`src/rtl/reg_file_n.sv`:
```
// reg_file_n: parametrised register file with one bus write, one combinational
// bus read, a PSW flags register and a scoreboarded writeback port for
// multi-cycle units that return a low and an optional high result word.
module reg_file_n #(
  parameter int unsigned WIDTH = 8,
  parameter int unsigned NREG  = 4,
  parameter int unsigned AW    = $clog2(NREG)
) (
  input  logic                  clk,
  input  logic                  rst,
  input  logic                  wr_en,
  input  logic [AW-1:0]         wr_addr,
  input  logic [WIDTH-1:0]      wr_data,
  input  logic                  rd_en,
  input  logic [AW-1:0]         rd_addr,
  output logic [WIDTH-1:0]      dout,
  output logic                  dout_oe,
  output logic                  stall,
  input  logic                  ext_start,
  input  logic [AW-1:0]         ext_lo_addr,
  input  logic [AW-1:0]         ext_hi_addr,
  input  logic                  ext_hi_en,
  output logic                  ext_ready,
  input  logic                  ext_valid,
  input  logic [WIDTH-1:0]      ext_lo_data,
  input  logic [WIDTH-1:0]      ext_hi_data,
  output logic [NREG-1:0]       busy,
  input  logic                  flags_we,
  input  logic [WIDTH-1:0]      flags_mask,
  input  logic [WIDTH-1:0]      flags_in,
  output logic [WIDTH-1:0]      flags_out,
  output logic [NREG*WIDTH-1:0] dshow
);

  typedef enum logic {
    IDLE = 1'b0,
    PEND = 1'b1
  } state_e;

  state_e               state_q, state_d;
  logic [WIDTH-1:0]     regs_q [NREG];
  logic [WIDTH-1:0]     regs_d [NREG];
  logic [WIDTH-1:0]     flags_q, flags_d;
  logic [NREG-1:0]      busy_q, busy_d;
  logic [AW-1:0]        lo_addr_q, lo_addr_d;
  logic [AW-1:0]        hi_addr_q, hi_addr_d;
  logic                 hi_en_q, hi_en_d;

  logic                 wr_ok;
  logic                 rd_ok;

  // Bus requests are granted only when the addressed register is not locked.
  always_comb begin
    wr_ok   = wr_en && !busy_q[wr_addr];
    rd_ok   = rd_en && !busy_q[rd_addr];
    stall   = (wr_en && busy_q[wr_addr]) || (rd_en && busy_q[rd_addr]);
    dout_oe = rd_ok;
    dout    = rd_ok ? regs_q[rd_addr] : '0;
  end

  // Writeback FSM, busy scoreboard, register and flags next-state.
  always_comb begin
    state_d   = state_q;
    busy_d    = busy_q;
    lo_addr_d = lo_addr_q;
    hi_addr_d = hi_addr_q;
    hi_en_d   = hi_en_q;
    flags_d   = flags_q;
    regs_d    = regs_q;

    // Bus write lands first; ext targets are locked so they never collide,
    // and on a same-cycle ext_start the lock only applies from next cycle.
    if (wr_ok) begin
      regs_d[wr_addr] = wr_data;
    end

    case (state_q)
      IDLE: begin
        if (ext_start) begin
          lo_addr_d           = ext_lo_addr;
          hi_addr_d           = ext_hi_addr;
          hi_en_d             = ext_hi_en;
          busy_d              = '0;
          busy_d[ext_lo_addr] = 1'b1;
          if (ext_hi_en) begin
            busy_d[ext_hi_addr] = 1'b1;
          end
          state_d = PEND;
        end
      end
      PEND: begin
        if (ext_valid) begin
          regs_d[lo_addr_q] = ext_lo_data;
          // High word is written last so it wins when both addresses match.
          if (hi_en_q) begin
            regs_d[hi_addr_q] = ext_hi_data;
          end
          busy_d  = '0;
          state_d = IDLE;
        end
      end
      default: begin
        state_d = IDLE;
      end
    endcase

    if (flags_we) begin
      flags_d = (flags_q & ~flags_mask) | (flags_in & flags_mask);
    end
  end

  // State register with asynchronous active-low reset.
  always_ff @(posedge clk or negedge rst) begin
    if (!rst) begin
      state_q   <= IDLE;
      busy_q    <= '0;
      lo_addr_q <= '0;
      hi_addr_q <= '0;
      hi_en_q   <= 1'b0;
      flags_q   <= '0;
      for (int i = 0; i < int'(NREG); i++) begin
        regs_q[i] <= '0;
      end
    end else begin
      state_q   <= state_d;
      busy_q    <= busy_d;
      lo_addr_q <= lo_addr_d;
      hi_addr_q <= hi_addr_d;
      hi_en_q   <= hi_en_d;
      flags_q   <= flags_d;
      for (int i = 0; i < int'(NREG); i++) begin
        regs_q[i] <= regs_d[i];
      end
    end
  end

  assign ext_ready = (state_q == IDLE);
  assign busy      = busy_q;
  assign flags_out = flags_q;

  // Debug view of all registers, register k in slice k.
  for (genvar k = 0; k < int'(NREG); k++) begin : g_dshow
    assign dshow[k*WIDTH +: WIDTH] = regs_q[k];
  end

endmodule
```
`config.mk`:
```
export PLATFORM = ihp-sg13g2
export DESIGN_NAME = reg_file_n
export DESIGN_NICKNAME = d
export VERILOG_FILES = /design/src/rtl/reg_file_n.sv
export SDC_FILE = /design/constraint.sdc
export NUM_CORES = 1
export LEC_CHECK = 0
export ABC_AREA = 1
export ABC_CLOCK_PERIOD_IN_PS = 1400
export BUFFER_PORTS_ARGS = -buffer_cell sg13g2_buf_2
export CAP_MARGIN = 20
export CORE_MARGIN = 17
export CORE_UTILIZATION = 54
export CTS_CLUSTER_SIZE = 5
export DETAILED_ROUTE_END_ITERATION = 8
export PLACE_DENSITY_LB_ADDON = 0.2
export SYNTH_ARGS = -nofsm -noshare
export SYNTH_HDL_FRONTEND = slang
export SYNTH_SLANG_ARGS = --single-unit
```
`constraint.sdc`:
```
create_clock -name clk -period 1.4 [get_ports clk]
set_clock_uncertainty 0.2 [all_clocks]
set_input_delay 0.07 -clock clk [delete_from_list [all_inputs] [get_ports clk]]
set_output_delay 0.07 -clock clk [all_outputs]
set_load 0.05 [all_outputs]
```
==> results, run 1 <==
- The number of placed instances, taps included, is 627.
- The final critical path takes up 96.3% of the cycle.
- The data arrival time at the worst-slack endpoint is roughly 1.1 ns.
- In this run the vertical extent of the chip is 142 microns.
- The commonest cells after synthesis are 115 x nand2_1, 58 x o21ai_1, 54 x inv_1.
- Fill cells in the final layout number ~560.
- The total overflow left after global routing is 0.
- Ranked by total cell area, the synthesized netlist is headed by dfrbpq_1 39%, nand2_1 13%, o21ai_1 8.4%.
- Net switching is between 30% and 40% of the power.
- Combinational logic is responsible for around 43% of the overall power.
- The worst-case setup slack after placement is 0.0597 ns.
- The total length of routed wires is about 18,000 microns.
- The longest clock path from root to sink contains 2 buffers.
- The area enclosed by the die boundary is around 0.020 sq mm.
- The clock transition at the register clock pins on the worst setup and hold paths after CTS is about 0.05 ns.
- In the final layout, flip-flops and latches occupy between 0.002 and 0.0025 sq mm.
- The share of the core filled with cells in the final layout is between 70% and 80%.
- The endpoint identified for the worst register-to-register timing path is dshow[13].
- Entering global routing, the biggest net connects 9 pins.
- The wire length on Metal3 is between 7000 and 8000 microns.
- The most crowded layer after global routing is Metal2.
- The total clock buffers created by CTS is 9.
- The flow inserted 0 tap cells.
- The shortest period the worst path allows is about 1.3 ns.
- The area overhead of the layout relative to synthesis is 33.2%.
- The final weighted congestion of routability-driven global placement is ~0.57.
- The clock sink count is 50.
- The reported net switching power is around 2.3 mW.
- The total track usage is 12.0%.
- After detailed routing, the number of remaining DRC violations is 0.
- The hold violation count in the final report is 0.
- The placeable core region is 0.0114 sq mm.
- The type of the most critical hold path is input port to flip-flop.
- After detailed routing, the number of vias per cell comes to 6.03.
- The diode insertion count for antenna repair is 0.
- The routing usage on Metal2 is a little under a third.
- The fraction of layout cells with a size suffix above 1 is between 20% and 30%.
- Registers are responsible for a little under half of the overall power.
- After detailed routing, the wire length on Metal2 is roughly 9000 microns.
- The netlist uses 25 different library cells.
- The dominant delay contributor by cell family on the critical path is compound AO/OA/AOI/OAI gates.
- Measured against its own limit, the worst slew margin works out to about nine tenths.
- The post-synthesis instance total is a little under 500.
- Of all cell types, the one taking the most synthesized area is dfrbpq_1.
- The Metal3 track utilization from global routing is between 10% and 20%.
- Traced cell by cell, the critical path runs through a21oi_1, o21ai_1, nand2_2, nand2_2, buf_8, a21oi_1, buf_8.
- The sequential fraction of the synthesis area is 38.9%.
- The cell depth of the worst hold path is 5.
- The predominant post-synthesis flop cell is dfrbpq_1.
- The first detailed-routing pass took 4 iterations.
- The critical path in this run is classified as flip-flop to output pin.
- The number of warnings issued by yosys is 1.
- The final max-slew violation count is 0.
- The critical path capture point type is an output pin.
- STA puts the critical path data required time at about 1.1 ns.
- Dividing the detail-routed wire length by the instance count gives between 20 and 30 microns.
- The Metal4 usage is less than 1%.
- The netlist area before placement is between 0.006 and 0.007 sq mm.
- The number of setup violations in the final report is 0.
- The maximum level of the CTS H-tree is 3.
- The post-detailed-placement half-perimeter wirelength is 13,400 microns.
- The number of antenna violations at the first check in global routing is 0.
- The type of element launching the critical path is a flip-flop.
- The number of primary I/O pins is approximately 110.
- Buffers placed on the I/O ports in this run total 110.
- The initial detailed-routing violation count is around 430.
- In this run the most critical hold path is launched from wr_data[5].
- The worst register-to-register path has a depth of 9.
- The hold-critical path endpoint is dshow[29].
- Summed over all cells, the static leakage comes to 245 nW.
- Of the post-synthesis cell area, the dominant cell type holds 38.9%.
- In this run the remaining antenna-violating nets after routing total 0.
- The number of global-route vias before repair is 4,044.
- The final setup slack of the worst path is slightly above 0.05 ns.
- The worst-case IR drop observed on VDD is between 7 and 8 mV.
- The launch point of the worst reg-to-reg path is busy[3].
- The largest fanout on the critical path is 6.
- The routed length on Metal4 is 1170 microns.
- TritonCTS built the clock tree.
- The initial core utilization is between 50 and 60%.
- Summing all multi-input logic gate instances after layout gives 0.00313 sq mm.
- For this design, the slowest cell found on the critical path is dfrbpq_2.
- In this run, the clock network consumes roughly a tenth of the power.
- Together, buffers and inverters on the worst path number 2.
- Among all cell types in the netlist, the one instantiated most often is nand2_1.
- A synthesized cell averages 12.9 sq um.
- For the pin with the worst max-slew slack, the measured transition is 0.263 ns.
- Setup repair after global routing could not meet its margin everywhere.
- The root buffer cell is buf_4.
- In this run the register-to-register setup slack is 0.08 ns.
- The net total in the final layout is 740.
- The run finished with clean final reports.
- From left edge to right edge, the die measures between 100 and 150 microns.
- The final instance count without filler cells is about 700.
- The max-fanout violation count is 0.
- Static timing analysis puts the maximum clock frequency at approximately 740 MHz.
- Power comes to between 6 and 7 mW.
- After floorplanning, the core was divided into 28 placement rows.
- The first global-routing pass estimated around 27,000 microns of wire.
- The delay contributed by the slowest stage of the critical path is about 0.21 ns.
- The internal portion of the total power is around 3.7 mW.
- Dividing total power by cell area gives a power density of just over 700 mW/mm^2.
- The number of vias in the routed layout is between 4,000 and 5,000.
- The count of maximum capacitance violations is 0.
- The register bit count reported by yosys is 50.
- The most critical setup path has its startpoint at busy[1].
- Synthesis produced a netlist with a net count of 546.
- The insertion delay of the later-clocked pin in the worst-skew pair is about 0.24 ns.
[layer usage]
metal	share of wire, %	vias to the layer above
Metal1	-	2042
Metal5	0.16	-
Metal4	6.6	3
Metal3	44	187
Metal2	49	1914
[repair_timing]
| action | 4_1_cts | 5_1_grt |
|---|---|---|
| resized for setup | 2 | 25 |
| setup endpoints to repair | 3 | 36 |
| hold endpoints to repair | 58 | 0 |
| hold buffers | 45 | 0 |
| pin swaps | 1 | 0 |
| setup buffers | 1 | 0 |
[final cells by class]
type | instances | share of cell area, %
Clock buffer | 9 | 1.56
Clock inverter | 6 | 0.389
Inverter | 64 | 4.41
Multi-Input combinational cell | 348 | 37.3
Sequential cell | 50 | 29.3
Timing Repair Buffer | 211 | 27.1
[power by group through the flow]
stage               combinational, mW  sequential (mW)  clock, mW
global route                     2.82             2.89      0.661
global placement                 2.43             2.86          0
CTS                              2.58             2.85      0.600
floorplan                       0.937             3.63          0
finish                           2.64             2.85      0.590
detailed placement               2.46             2.87          0
[kinds of logic after synthesis]
kind of cell	after synthesis	share of synthesized area, %
AOI/OAI and AO/OA	91	13.3
buffers and inverters	92	11.8
DFF	50	38.9
muxes	8	2.30
and+or+nand+nor	249	33.7
[per-stage QoR]
step / area (sq um) / hold slack (ns) / setup TNS (ns)
2_1_floorplan: 6300 / -0.0330 / 0
3_3_place_gp: 7340 / 0.0592 / 0
5_1_grt: 8390 / 0.00915 / -0.114
4_1_cts: 8280 / 0.00234 / 0
3_5_place_dp: 7340 / 0.0633 / 0
6_report: 8390 / 0.0157 / 0
[worst min-delay path, delay by kind of cell]
kind | cells | cell delay, ns
AND/OR/NAND/NOR | 3 | 0.19
buffers and inverters | 2 | 0.13
[worst max path at each step]
stage | end | cells past startpoint
after floorplan | dshow[23] | 10
after global placement | dshow[16] | 8
after detailed placement | dshow[21] | 9
after CTS | dout[5] | 7
after global routing | dout[6] | 7
final | dout[6] | 7
[registers in the layout, summed over array words and instances (netlist names)]
register,cells
hi_addr_q,2
state_q,1
busy,4
lo_addr_q,2
hi_en_q,1
dshow,32
flags_out,8
[layout by cell type (no fill, tap or decap)]
cell,n
o21ai_1,58
nor3_2,2
dfrbpq_2,3
nand3_1,39
nor3_1,1
dlygate4sd3_1,45
buf_4,15
nand4_1,33
nand2_1,114
nor2b_1,1
inv_1,60
buf_8,5
mux2_1,8
nor2_1,23
dfrbpq_1,47
a22oi_1,2
inv_2,9
a21oi_2,4
buf_1,39
nand3b_1,1
buf_2,116
nor2_2,4
a21o_1,1
nand2_2,17
inv_4,1
a21oi_1,26
nand2b_1,14
No activity file was read; power rests on OpenSTA's default activity.
==> run 2, diff against run 1 <==
--- a/config.mk
+++ b/config.mk
@@ -9,8 +9,10 @@
 export ABC_CLOCK_PERIOD_IN_PS = 1400
 export BUFFER_PORTS_ARGS = -buffer_cell sg13g2_buf_2
 export CAP_MARGIN = 20
+export CELL_PAD_IN_SITES_DETAIL_PLACEMENT = 1
+export CELL_PAD_IN_SITES_GLOBAL_PLACEMENT = 2
 export CORE_MARGIN = 17
-export CORE_UTILIZATION = 54
+export CORE_UTILIZATION = 32
 export CTS_CLUSTER_SIZE = 5
 export DETAILED_ROUTE_END_ITERATION = 8
 export PLACE_DENSITY_LB_ADDON = 0.2
==> run 2 against run 1 <==
Die area increased by 51%. Largest power group unchanged. Via count decreased by 6.6%. Global-route usage decreased by 3.3 points. Clock-buffer cell count unchanged. Wire length increased by 10%. Critical endpoint is now busy[1]. Worst setup slack improved by 0.026 ns.
==> results, run 2 (synthesis gave the netlist of run 1 again) <==
- The final period utilization is 94.5% (-1.8 points).
- The post-detailed-placement half-perimeter wirelength came to 16,300 microns (+21%).
- The well tap count is 0 (unchanged).
- The wire length of the first global-routing pass is 29,800 microns (+11%).
- The path class of the tightest hold or removal check is input port to flip-flop.
- The leakage power total came to 655 nW (+170%).
- The fmax is 756 MHz (+1.9%).
- The overall die width came to 174 microns (+23%).
- The number of antenna violations at the first check in global routing came to 0 (unchanged).
- TritonCTS built the clock tree.
- Setup repair after global routing could not meet its margin everywhere.
- The final max-slew violation count came to 0 (unchanged).
- The final setup slack of the worst path came to 0.0773 ns (+0.0256 ns).
- The total length of routed wires is 19,500 microns (+10%).
- The data arrival time at the worst-slack endpoint is 1.18 ns (+0.10 ns).
- The insertion delay of the later-clocked pin in the worst-skew pair was 0.18 ns (-0.06 ns).
- The number of vias in the routed layout was 3,872 (-6.6%).
- The setup TNS is 0 ns (unchanged).
- Leaving out fill and tap cells, the most frequent cells in the layout are 114 x nand2_1, 113 x buf_2, 60 x inv_1, 58 x o21ai_1, 49 x dfrbpq_1.
- The remaining antenna violation count is 0 (unchanged).
- The height of the die is 174 microns (+23%).
- The post-detailed-route wirelength per cell is 29.0 microns (+13%).
- The post-placement cell count is 625 (-0.32%).
- The site row count is 36 (+29%).
- The placeable core region is 0.0190 sq mm (+67%).
- The buffer levels on the longest clock path is 2 (unchanged).
- The max-fanout violation count is 0 (unchanged).
- The number of flip-flops in the largest register is 32 (unchanged).
- The start-to-end type of the worst setup path is input port to flip-flop.
- The area overhead of the layout relative to synthesis is 30.6%.
- The number of setup violations in the final report came to 0 (unchanged).
- The fraction of layout cells with a size suffix above 1 is 25.3% (-0.32 points).
- The power per unit of standard cell area is 775 mW/mm^2 (+6.8%).
- The flow ran to the end, and the final reports show no timing, DRC or antenna violations.
- The delay contributed by the slowest stage of the critical path came to 0.35 ns (+0.14 ns).
- The clock sink count is 50 (unchanged).
- The measured slew at the worst slew-check pin is 0.243 ns (-0.0195 ns).
- Walking the worst path, the cells encountered are dlygate4sd3_1, buf_2, inv_1, nor2_1, inv_1, nor2_1, nand3_1, nand3b_1.
- The initial detailed-routing violation count came to 158 (-63%).
- STA classifies the critical path endpoint as a flip-flop.
- The maximum level of the CTS H-tree is 3 (unchanged).
- The final weighted congestion of routability-driven global placement came to 0.560 (-1.9%).
- The library cell used most frequently in the layout, excluding fill and tap cells, is nand2_1.
- The total track usage is 8.76% (-3.3 points).
- The number of port buffers is 110 (unchanged).
- STA classifies the critical path startpoint as an input port.
- The required time at the endpoint of the critical path came to 1.26 ns (+0.13 ns).
- The diode insertion count for antenna repair is 0 (unchanged).
- The clock transition at the register clock pins on the worst setup and hold paths after CTS came to 0.03 ns (-0.02 ns).
- The largest fanout on the critical path is 6 (unchanged).
- The count of maximum capacitance violations was 0 (unchanged).
- The root buffer cell is buf_8.
- The area enclosed by the die boundary is 0.0304 sq mm (+51%).
- The number of primary I/O pins is 111 (unchanged).
- The largest net degree at the start of global routing is 9 (unchanged).
- The library cell contributing the largest single delay on the critical path is dlygate4sd3_1.
- The worst-case setup slack after placement is 0.0569 ns (-0.00278 ns).
- The final instance count without filler cells is 673 (-2.2%).
- The remaining global-route overflow is 0 (unchanged).
- The shortest period the worst path allows is 1.32 ns (-0.0256 ns).
- The vias per cell is 5.75 (-4.5%).
- The net total in the final layout is 725 (-2.0%).
- The number of global-route vias before repair is 4,173 (+3.2%).
- The number of iterations in the first detailed-routing pass is 5 (+1).
- The total clock buffers created by CTS is 9 (unchanged).
- The headroom to the max-slew limit was 90.3% (+0.78 points).
- The worst IR drop on VDD is 12.2 mV (+69%).
- The post-detailed-route DRC marker count is 0 (unchanged).
- The hold violation count in the final report is 0 (unchanged).
- The initial core utilization came to 33.1% (-22 points).
==> run 2: worst paths after layout <==
path                       slack, ns  cells past startpoint            to      startpoint
max in group asynchronous       0.27                      4     dshow[12]             rst
max                             0.08                      8       busy[1]       ext_start
max reg2reg                     0.11                      7     dshow[28]    hi_addr_q[0]
min in group asynchronous       0.29                      2  flags_out[2]             rst
min reg2reg                     0.13                      2       hi_en_q         hi_en_q
min                             0.01                      5      dshow[5]  ext_hi_data[5]
==> run 2: area by class of cell <==
| cell class | count | area (sq um) |
|---|---|---|
| clock buffers | 9 | 212 |
| clock inverters | 6 | 32.7 |
| fillers | 1463 | 10800 |
| inverters | 64 | 370 |
| multi-input cells | 348 | 3110 |
| flip-flops and latches | 50 | 2450 |
| repair buffers | 196 | 2050 |
==> run 2: report_power, final <==
group / internal (mW) / switching (mW) / total [mW]
combinational: 0.858 / 1.76 / 2.62
sequential: 2.63 / 0.251 / 2.88
clock: 0.487 / 0.386 / 0.873
total: 3.97 / 2.40 / 6.37
==> run 2: what timing repair did <==
item	4_1_cts	5_1_grt
setup buffers	0	1
pin swaps	0	1
setup endpoints to repair	8	29
gates resized for setup	9	6
hold endpoints to repair	31	0
hold buffers	32	0
==> run 2: worst max-delay path, delay by kind of cell <==
family,cells,cell delay (ns)
and+or+nand+nor,4,0.51
buffers and inverters,4,0.60
==> run 2: per-layer routing <==
layer	share of wire, %	vias to the layer above	GRT usage (%)	wire [microns]
Metal1	-	2015	-	-
Metal2	52	1792	21.9	10200
Metal4	2.1	0	0	416
Metal3	46	65	14.0	8910
Metal5	0	-	0	0
==> run 2: metrics by stage <==
stage                     utilization (%)  hold WS [ns]  instance area (sq um)  power, mW
after CTS                            43.0       0.00892                   8170       6.41
after global routing                 43.3        0.0355                   8220       6.73
after global placement               38.7        0.0585                   7350       5.40
after detailed placement             38.7        0.0637                   7350       5.43
after floorplan                         -       -0.0330                   6300       4.56
final                                43.3        0.0125                   8220       6.37
